## config.mk

```make
export PLATFORM = asap7
export DESIGN_NAME = rat_arf_mw_flat
export DESIGN_NICKNAME = d
export VERILOG_FILES = /design/src/rtl/rat_arf_mw_pkg.sv /design/src/rtl/rat_arf_mw_if.sv /design/src/rtl/rat_arf_mw_src_lookup.sv /design/src/rtl/rat_arf_mw.sv /design/src/flat_wrapper.sv
export SDC_FILE = /design/constraint.sdc
export NUM_CORES = 2
export LEC_CHECK = 0
export ABC_AREA = 1
export CAP_MARGIN = 20
export CORE_ASPECT_RATIO = 0.8
export CORE_MARGIN = 3
export CORE_UTILIZATION = 65
export CORNER = BC
export DETAILED_ROUTE_END_ITERATION = 8
export DONT_BUFFER_PORTS = 1
export PLACE_DENSITY = 0.84
export SKIP_CTS_REPAIR_TIMING = 1
export SYNTH_ARGS = -nofsm -noshare
export SYNTH_HDL_FRONTEND = slang
export SYNTH_SLANG_ARGS = --single-unit
```

## constraint.sdc

```tcl
# times in ps, capacitances in fF
create_clock -name clk -period 190 [get_ports clk]
set_input_delay 0 -clock clk [delete_from_list [all_inputs] [get_ports clk]]
set_output_delay 0 -clock clk [all_outputs]
set_load 0.5 [all_outputs]
```

## src/rtl/rat_arf_mw_pkg.sv

```systemverilog
// rv32i_types: shared default widths and the rename/architectural register
// table entry type used by rat_arf_mw and its source lookup sub-module.
// Entry field widths are fixed to the default XLEN / ROB_IDX_WIDTH; the
// table logic casts to and from the instance parameters.
package rv32i_types;

    localparam int RV_NUM_REGS      = 32;
    localparam int RV_XLEN          = 32;
    localparam int RV_ROB_IDX_WIDTH = 5;

    typedef struct packed {
        logic [RV_XLEN-1:0]          data;
        logic                        ready;
        logic [RV_ROB_IDX_WIDTH-1:0] rob_idx;
    } rat_arf_mw_entry_t;

    // Value of every entry out of reset and the permanent value of x0.
    localparam rat_arf_mw_entry_t ENTRY_RESET = '{data: '0, ready: 1'b1, rob_idx: '0};

endpackage

```

## src/rtl/rat_arf_mw_if.sv

```systemverilog
// rat_arf_mw_if: dispatch, commit, flush and source-lookup signals of the
// rename table. Master drives requests, slave (the table) answers lookups.
interface rat_arf_mw_if #(
    parameter int NUM_REGS      = 32,
    parameter int XLEN          = 32,
    parameter int ROB_IDX_WIDTH = 5,
    parameter int DISP_W        = 2,
    parameter int COMMIT_W      = 2
);
    localparam int AW = $clog2(NUM_REGS);

    logic [DISP_W-1:0]                 disp_valid;
    logic [DISP_W*AW-1:0]              disp_rs1_addr;
    logic [DISP_W*AW-1:0]              disp_rs2_addr;
    logic [DISP_W*AW-1:0]              disp_rd_addr;
    logic [DISP_W*ROB_IDX_WIDTH-1:0]   disp_rob_idx;
    logic [COMMIT_W-1:0]               commit_valid;
    logic [COMMIT_W*AW-1:0]            commit_rd_addr;
    logic [COMMIT_W*ROB_IDX_WIDTH-1:0] commit_rob_idx;
    logic [COMMIT_W*XLEN-1:0]          commit_data;
    logic                              flush;
    logic [DISP_W*2-1:0]               src_rdy;
    logic [DISP_W*2*ROB_IDX_WIDTH-1:0] src_rob_idx;
    logic [DISP_W*2*XLEN-1:0]          src_data;

    modport master (
        output disp_valid, disp_rs1_addr, disp_rs2_addr, disp_rd_addr, disp_rob_idx,
        output commit_valid, commit_rd_addr, commit_rob_idx, commit_data, flush,
        input  src_rdy, src_rob_idx, src_data
    );

    modport slave (
        input  disp_valid, disp_rs1_addr, disp_rs2_addr, disp_rd_addr, disp_rob_idx,
        input  commit_valid, commit_rd_addr, commit_rob_idx, commit_data, flush,
        output src_rdy, src_rob_idx, src_data
    );

endinterface

```

## src/rtl/rat_arf_mw_src_lookup.sv

```systemverilog
// rat_src_lookup: one source operand lookup. Reads the table entry, applies
// the optional commit bypass (RAT_ARF_MW_COMMIT_BYPASS_EN) and then lets an
// older slot in the same dispatch group that writes this register override it.
module rat_src_lookup
    import rv32i_types::*;
#(
    parameter int NUM_REGS      = 32,
    parameter int XLEN          = 32,
    parameter int ROB_IDX_WIDTH = 5,
    parameter int DISP_W        = 2,
    parameter int SLOT          = 0,
    parameter int AW            = $clog2(NUM_REGS)
) (
    input  logic [AW-1:0]                       i_addr,
    input  rat_arf_mw_entry_t [NUM_REGS-1:0]    i_tbl,
`ifdef RAT_ARF_MW_COMMIT_BYPASS_EN
    input  logic [NUM_REGS-1:0]                 i_byp_vld,
    input  logic [NUM_REGS*XLEN-1:0]            i_byp_data,
`endif
    input  logic [DISP_W-1:0]                   i_disp_valid,
    input  logic [DISP_W*AW-1:0]                i_disp_rd,
    input  logic [DISP_W*ROB_IDX_WIDTH-1:0]     i_disp_rob,
    output logic                                o_rdy,
    output logic [ROB_IDX_WIDTH-1:0]            o_rob_idx,
    output logic [XLEN-1:0]                     o_data
);
    rat_arf_mw_entry_t w_ent;

    // Table read, then bypass, then intra-group rename (youngest older slot wins).
    always_comb begin
        w_ent     = i_tbl[i_addr];
        o_rdy     = w_ent.ready;
        o_rob_idx = ROB_IDX_WIDTH'(w_ent.rob_idx);
        o_data    = XLEN'(w_ent.data);
`ifdef RAT_ARF_MW_COMMIT_BYPASS_EN
        if (i_byp_vld[i_addr]) begin
            o_rdy  = 1'b1;
            o_data = i_byp_data[int'(i_addr)*XLEN +: XLEN];
        end
`endif
        for (int i = 0; i < DISP_W; i++) begin
            if ((i < SLOT) && i_disp_valid[i] && (i_disp_rd[i*AW +: AW] == i_addr)
                && (i_addr != '0)) begin
                o_rdy     = 1'b0;
                o_rob_idx = i_disp_rob[i*ROB_IDX_WIDTH +: ROB_IDX_WIDTH];
            end
        end
    end

endmodule

```

## src/rtl/rat_arf_mw.sv

```systemverilog
// rat_arf_mw: combined rename table / architectural register file with
// DISP_W rename slots and COMMIT_W commit ports. Readiness is tracked purely
// by producer-tag match at commit. Optional feature macro:
// RAT_ARF_MW_COMMIT_BYPASS_EN forwards a same-cycle completing commit to lookups.
module rat_arf_mw
    import rv32i_types::*;
#(
    parameter int NUM_REGS      = RV_NUM_REGS,
    parameter int XLEN          = RV_XLEN,
    parameter int ROB_IDX_WIDTH = RV_ROB_IDX_WIDTH,
    parameter int DISP_W        = 2,
    parameter int COMMIT_W      = 2
) (
    input  logic         clk,
    input  logic         rst,
    rat_arf_mw_if.slave  bus
);
    localparam int AW = $clog2(NUM_REGS);

    rat_arf_mw_entry_t [NUM_REGS-1:0]     w_tbl;
    logic [DISP_W*2-1:0]                  w_src_rdy;
    logic [DISP_W*2*ROB_IDX_WIDTH-1:0]    w_src_rob;
    logic [DISP_W*2*XLEN-1:0]             w_src_data;
`ifdef RAT_ARF_MW_COMMIT_BYPASS_EN
    logic [NUM_REGS-1:0]                  w_byp_vld;
    logic [NUM_REGS*XLEN-1:0]             w_byp_data;
`endif

    for (genvar gi = 0; gi < NUM_REGS; gi++) begin : g_entry
        if (gi == 0) begin : g_zero
            // x0 is hard-wired: always ready with value zero.
            assign w_tbl[gi] = ENTRY_RESET;
`ifdef RAT_ARF_MW_COMMIT_BYPASS_EN
            assign w_byp_vld[gi]               = 1'b0;
            assign w_byp_data[gi*XLEN +: XLEN] = '0;
`endif
        end else begin : g_reg
            localparam logic [AW-1:0] IDX = AW'(gi);
            rat_arf_mw_entry_t         r_entry;
            rat_arf_mw_entry_t         w_next;
            logic                      w_cm_hit;
            logic                      w_cm_tag_eq;
            logic [RV_XLEN-1:0]        w_cm_data;
            logic                      w_rn_hit;
            logic [RV_ROB_IDX_WIDTH-1:0] w_rn_tag;
            logic                      w_becomes_rdy;

            // Decode commit ports (highest port last) and renames (highest slot last).
            always_comb begin
                w_cm_hit    = 1'b0;
                w_cm_tag_eq = 1'b0;
                w_cm_data   = r_entry.data;
                w_rn_hit    = 1'b0;
                w_rn_tag    = r_entry.rob_idx;
                for (int k = 0; k < COMMIT_W; k++) begin
                    if (bus.commit_valid[k] && (bus.commit_rd_addr[k*AW +: AW] == IDX)) begin
                        w_cm_hit    = 1'b1;
                        w_cm_data   = RV_XLEN'(bus.commit_data[k*XLEN +: XLEN]);
                        w_cm_tag_eq = (r_entry.rob_idx ==
                                       RV_ROB_IDX_WIDTH'(bus.commit_rob_idx[k*ROB_IDX_WIDTH +: ROB_IDX_WIDTH]));
                    end
                end
                for (int s = 0; s < DISP_W; s++) begin
                    if (bus.disp_valid[s] && (bus.disp_rd_addr[s*AW +: AW] == IDX)) begin
                        w_rn_hit = 1'b1;
                        w_rn_tag = RV_ROB_IDX_WIDTH'(bus.disp_rob_idx[s*ROB_IDX_WIDTH +: ROB_IDX_WIDTH]);
                    end
                end
                // A flush discards the renames presented alongside it.
                if (bus.flush) begin
                    w_rn_hit = 1'b0;
                end
            end

            assign w_becomes_rdy = w_cm_hit & w_cm_tag_eq & ~w_rn_hit;

            // Next entry value: commit data, then tag-matched ready, rename, flush.
            always_comb begin
                w_next      = r_entry;
                w_next.data = w_cm_data;
                if (w_becomes_rdy) begin
                    w_next.ready = 1'b1;
                end
                if (w_rn_hit) begin
                    w_next.ready   = 1'b0;
                    w_next.rob_idx = w_rn_tag;
                end
                if (bus.flush) begin
                    w_next.ready = 1'b1;
                end
            end

            // Entry storage with asynchronous active-low clear.
            always_ff @(posedge clk or negedge rst) begin
                if (!rst) begin
                    r_entry <= ENTRY_RESET;
                end else begin
                    r_entry <= w_next;
                end
            end

            assign w_tbl[gi] = r_entry;
`ifdef RAT_ARF_MW_COMMIT_BYPASS_EN
            assign w_byp_vld[gi]               = w_becomes_rdy;
            assign w_byp_data[gi*XLEN +: XLEN] = XLEN'(w_cm_data);
`endif
        end
    end

    for (genvar gi = 0; gi < 2*DISP_W; gi++) begin : g_src
        localparam int SLOT = gi / 2;
        logic [AW-1:0] w_addr;

        if (gi % 2 == 0) begin : g_rs1
            assign w_addr = bus.disp_rs1_addr[SLOT*AW +: AW];
        end else begin : g_rs2
            assign w_addr = bus.disp_rs2_addr[SLOT*AW +: AW];
        end

        rat_src_lookup #(
            .NUM_REGS      (NUM_REGS),
            .XLEN          (XLEN),
            .ROB_IDX_WIDTH (ROB_IDX_WIDTH),
            .DISP_W        (DISP_W),
            .SLOT          (SLOT),
            .AW            (AW)
        ) u_lookup (
            .i_addr        (w_addr),
            .i_tbl         (w_tbl),
`ifdef RAT_ARF_MW_COMMIT_BYPASS_EN
            .i_byp_vld     (w_byp_vld),
            .i_byp_data    (w_byp_data),
`endif
            .i_disp_valid  (bus.disp_valid),
            .i_disp_rd     (bus.disp_rd_addr),
            .i_disp_rob    (bus.disp_rob_idx),
            .o_rdy         (w_src_rdy[gi]),
            .o_rob_idx     (w_src_rob[gi*ROB_IDX_WIDTH +: ROB_IDX_WIDTH]),
            .o_data        (w_src_data[gi*XLEN +: XLEN])
        );
    end

    assign bus.src_rdy     = w_src_rdy;
    assign bus.src_rob_idx = w_src_rob;
    assign bus.src_data    = w_src_data;

endmodule

```

## src/flat_wrapper.sv

```systemverilog
// flat-port wrapper written by rule: the top's interface ports become plain ports
module rat_arf_mw_flat import rv32i_types::*;
#(
    parameter int NUM_REGS      = RV_NUM_REGS,
    parameter int XLEN          = RV_XLEN,
    parameter int ROB_IDX_WIDTH = RV_ROB_IDX_WIDTH,
    parameter int DISP_W        = 2,
    parameter int COMMIT_W      = 2
)
  (clk, rst, bus_disp_valid, bus_disp_rs1_addr, bus_disp_rs2_addr, bus_disp_rd_addr, bus_disp_rob_idx, bus_commit_valid, bus_commit_rd_addr, bus_commit_rob_idx, bus_commit_data, bus_flush, bus_src_rdy, bus_src_rob_idx, bus_src_data);
  rat_arf_mw_if #(.NUM_REGS(NUM_REGS), .XLEN(XLEN), .ROB_IDX_WIDTH(ROB_IDX_WIDTH), .DISP_W(DISP_W), .COMMIT_W(COMMIT_W)) bus_i ();
  input  logic clk;
  input  logic rst;
  input wire logic [$bits(bus_i.disp_valid)-1:0] bus_disp_valid;
  input wire logic [$bits(bus_i.disp_rs1_addr)-1:0] bus_disp_rs1_addr;
  input wire logic [$bits(bus_i.disp_rs2_addr)-1:0] bus_disp_rs2_addr;
  input wire logic [$bits(bus_i.disp_rd_addr)-1:0] bus_disp_rd_addr;
  input wire logic [$bits(bus_i.disp_rob_idx)-1:0] bus_disp_rob_idx;
  input wire logic [$bits(bus_i.commit_valid)-1:0] bus_commit_valid;
  input wire logic [$bits(bus_i.commit_rd_addr)-1:0] bus_commit_rd_addr;
  input wire logic [$bits(bus_i.commit_rob_idx)-1:0] bus_commit_rob_idx;
  input wire logic [$bits(bus_i.commit_data)-1:0] bus_commit_data;
  input wire logic [$bits(bus_i.flush)-1:0] bus_flush;
  output wire logic [$bits(bus_i.src_rdy)-1:0] bus_src_rdy;
  output wire logic [$bits(bus_i.src_rob_idx)-1:0] bus_src_rob_idx;
  output wire logic [$bits(bus_i.src_data)-1:0] bus_src_data;
  assign bus_i.disp_valid = bus_disp_valid;
  assign bus_i.disp_rs1_addr = bus_disp_rs1_addr;
  assign bus_i.disp_rs2_addr = bus_disp_rs2_addr;
  assign bus_i.disp_rd_addr = bus_disp_rd_addr;
  assign bus_i.disp_rob_idx = bus_disp_rob_idx;
  assign bus_i.commit_valid = bus_commit_valid;
  assign bus_i.commit_rd_addr = bus_commit_rd_addr;
  assign bus_i.commit_rob_idx = bus_commit_rob_idx;
  assign bus_i.commit_data = bus_commit_data;
  assign bus_i.flush = bus_flush;
  assign bus_src_rdy = bus_i.src_rdy;
  assign bus_src_rob_idx = bus_i.src_rob_idx;
  assign bus_src_data = bus_i.src_data;
  rat_arf_mw #(.NUM_REGS(NUM_REGS), .XLEN(XLEN), .ROB_IDX_WIDTH(ROB_IDX_WIDTH), .DISP_W(DISP_W), .COMMIT_W(COMMIT_W)) u_core (.clk(clk), .rst(rst), .bus(bus_i));
endmodule
```

==> impl_metrics.env <==
export IMPL_netlist_area_sq_um=1830
export IMPL_startpoint="bus_disp_rs1_addr[0]"
export IMPL_rsz0062_at_grt="true"
export IMPL_top_regs="u_core.g_entry.g_reg.r_entry: 1178 flops"
export IMPL_timing_final_crit_share_pct=151.4
export IMPL_cts_made_buffers=67
export IMPL_worstHoldPathCells=8
export IMPL_core_area_sq_um=2786
export IMPL_via_count=189201
export IMPL_holdCritStartpoint="bus_commit_data[49]"
export IMPL_nFillCells=11566
export IMPL_route_detailed_drc=0
export IMPL_synthCells=15280
export IMPL_power_share_clock_pct=20.0
export IMPL_synth_top_area_share_pct=24.40
export IMPL_p_int_w=0.02665
export IMPL_slew_viol_final=78
export IMPL_ctsRootBufferMaster="BUFx16f"
export IMPL_grt_usage_pct=24.04
export IMPL_p_seq_share_pct=34.6
export IMPL_min_path_type="input pin to flip-flop"
export IMPL_cp_arrival_ps=288
export IMPL_worst_slack_ps=-97.58
export IMPL_power_static_leakage_nw=1126
export IMPL_yosys_register_bits=1178
export IMPL_end_kind="primary output"
export IMPL_grt_pass1_wl_mm=99.84
export IMPL_ioPinCount=283
export IMPL_hold_viol=2
export IMPL_synth_top_cell_by_area="DFFASRHQNx1"
export IMPL_path_clk_slew_ps=15
export IMPL_cp_max_fo=93
export IMPL_place_area_sq_um=1910
export IMPL_crit_type="input pin to primary output"
export IMPL_final_cell_mix="2,661 x AO21x1, 2,175 x AOI21x1, 1,536 x OAI21x1"
export IMPL_synth_seq_area_share_pct=24.40
export IMPL_place_gp_congestion=0.7162
export IMPL_row_count=174
export IMPL_grt_pass1_vias=140532
export IMPL_power_density_nw_per_um2=22160
export IMPL_dr_pass1_iters=7
export IMPL_drive_gt1_share_pct=26.43
export IMPL_tightest_slew_ps=352.4
export IMPL_die_area_sq_um=3492
export IMPL_fin_skew_ps=14.08
export IMPL_slew_headroom_pct=-10.12
export IMPL_synth_area_top_cells="DFFASRHQNx1 24%, AOI21x1 14%, AO21x1 13%"
export IMPL_swShare_pct=42.33
export IMPL_setup_viol=182
export IMPL_instances_no_fill=17810
export IMPL_final_nets=17367
export IMPL_area_growth_pct=13.94
export IMPL_fin_area_sq_um=2085
export IMPL_setup_worst_path_start_class="input pin"
export IMPL_largest_reg_flops=1178
export IMPL_clkLatencyLatePin_ps=97
export IMPL_reg2regPathDepth=5
export IMPL_peakVddDrop_uv=24420
export IMPL_die_h_um=53.46
export IMPL_fin_hold_ws_ps=-0.4509
export IMPL_htreeDepth=3
export IMPL_grt_max_degree=254
export IMPL_p_sw_w=0.01956
export IMPL_max_freq_mhz=3477
export IMPL_io_buffers=0
export IMPL_clk_path_buf_depth=3
export IMPL_rr_startpoint="u_core.g_entry[12].g_reg.r_entry[4]"
export IMPL_status="finished with violations"
export IMPL_cts_tree="done"
export IMPL_ys_warnings_count=1
export IMPL_initial_core_util_pct=65.70
export IMPL_max_flop_register="u_core.g_entry.g_reg.r_entry"
export IMPL_hpwl_mm=51.64
export IMPL_num_antenna_cells=0
export IMPL_clkSinkCount=1178
export IMPL_required_ps=190
export IMPL_avgSynthCellArea_sq_um=0.1198
export IMPL_die_w_um=65.33
export IMPL_final_common_cell="AO21x1"
export IMPL_overflow=0
export IMPL_routed_wl_mm=82.00
export IMPL_violations="hold timing, slew limit, setup timing"
export IMPL_ant_nets=0
export IMPL_drt_iter0_markers=7496
export IMPL_post_drt_wl_per_cell_um=4.604
export IMPL_min_period_ps=287.6
export IMPL_synth_distinct_cells=42
export IMPL_dp_cells=16298
export IMPL_drv_cap=0
export IMPL_combPwrFrac_pct=45.5
export IMPL_vias_per_cell=10.62
==> cells in the mapped netlist, drive strengths merged <==
library cell,count
OR3,1
OR4,15
AOI211,242
NAND3,13
NOR2,802
TIEHI,1
AO221,270
NAND2,1036
OA22,11
OR2,3
XNOR2,7
XOR2,197
AND2,303
INV,848
OA21,896
AOI22,265
AOI21,2175
OAI22,247
NOR3,3
OR5,11
AND5,33
BUF,2050
AO21,2691
DFFASRHQN,1178
AND3,368
OA211,2
AO22,62
OAI21,1536
AND4,14
==> metal layers <==
layer / up-vias / global-route usage [%] / wire (um) / part of all wire, %
M1: 56064 / - / - / -
M2: 92245 / 45.64 / 15790 / 19
M3: 31663 / 42.72 / 33220 / 41
M4: 7673 / 20.16 / 23300 / 28
M5: 1467 / 10.95 / 7904 / 9.6
M6: 89 / 0.4924 / 1608 / 2.0
M7: - / 0.02528 / 168 / 0.20
==> metrics by stage <==
step	setup WS, ps	power, W	hold slack [ps]	setup TNS (ps)	util (%)
after floorplan	19.31	0.03091	-25.79	0	-
after global placement	-146.2	0.03297	-8.599	-70188	68.57
after detailed placement	-156.1	0.03323	-8.626	-69344	68.57
after CTS	-143.2	0.04210	-117.9	-17673	69.91
after global routing	-81.32	0.04648	-1.500	-9190	74.86
final	-97.58	0.04621	-0.4509	-9244	74.86
==> power by group through the flow <==
stage / registers [W] / logic [W] / clock network (W)
floorplan: 0.0138 / 0.0171 / 0
global placement: 0.0160 / 0.0169 / 0
detailed placement: 0.0161 / 0.0172 / 0
CTS: 0.0159 / 0.0172 / 0.00899
global route: 0.0159 / 0.0213 / 0.00927
finish: 0.0160 / 0.0210 / 0.00923
==> worst paths after layout <==
kind                                                   endpoint  slack, ps
max reg2reg                 u_core.g_entry[12].g_reg.r_entry[5]       -0.4
min reg2reg                u_core.g_entry[27].g_reg.r_entry[14]         44
min                        u_core.g_entry[29].g_reg.r_entry[23]       -0.5
max                                            bus_src_data[28]        -98
max in group asynchronous  u_core.g_entry[30].g_reg.r_entry[20]         -3
min in group asynchronous   u_core.g_entry[7].g_reg.r_entry[34]          1
==> worst max-delay path, cell delays in order <==
cell     delay (ps)
BUFx24           19
BUFx16f          22
OA21x2           57
OA21x2           15
OAI21x1          10
AOI21x1          10
OAI21x1          19
NAND2x2          15
==> layout make-up <==
type	instances	area (sq um)	share of cell area (%)
Timing Repair Buffer	2760	299.7	14.37
Clock buffer	81	31.99	1.534
Sequential cell	1178	446.6	21.41
Clock inverter	38	5.395	0.2587
Multi-Input combinational cell	11203	1195	57.29
Tap cell	524	15.28	0.7327
Inverter	848	40.17	1.926
Tie cell	1178	51.53	2.471
==> kinds of logic (layout without fill, tap and decap cells) <==
group,count (synthesis),after routing,synth area share (%)
and+or+nand+nor,2602,2602,12.69
AOI/OAI and AO/OA,8397,8397,50.62
other,1,1178,0.002390
DFF,1178,1178,24.40
buffers and inverters,2898,3727,10.50
xor gates and xnor gates,204,204,1.788
Note: power is estimated with default switching activity, not from simulation.
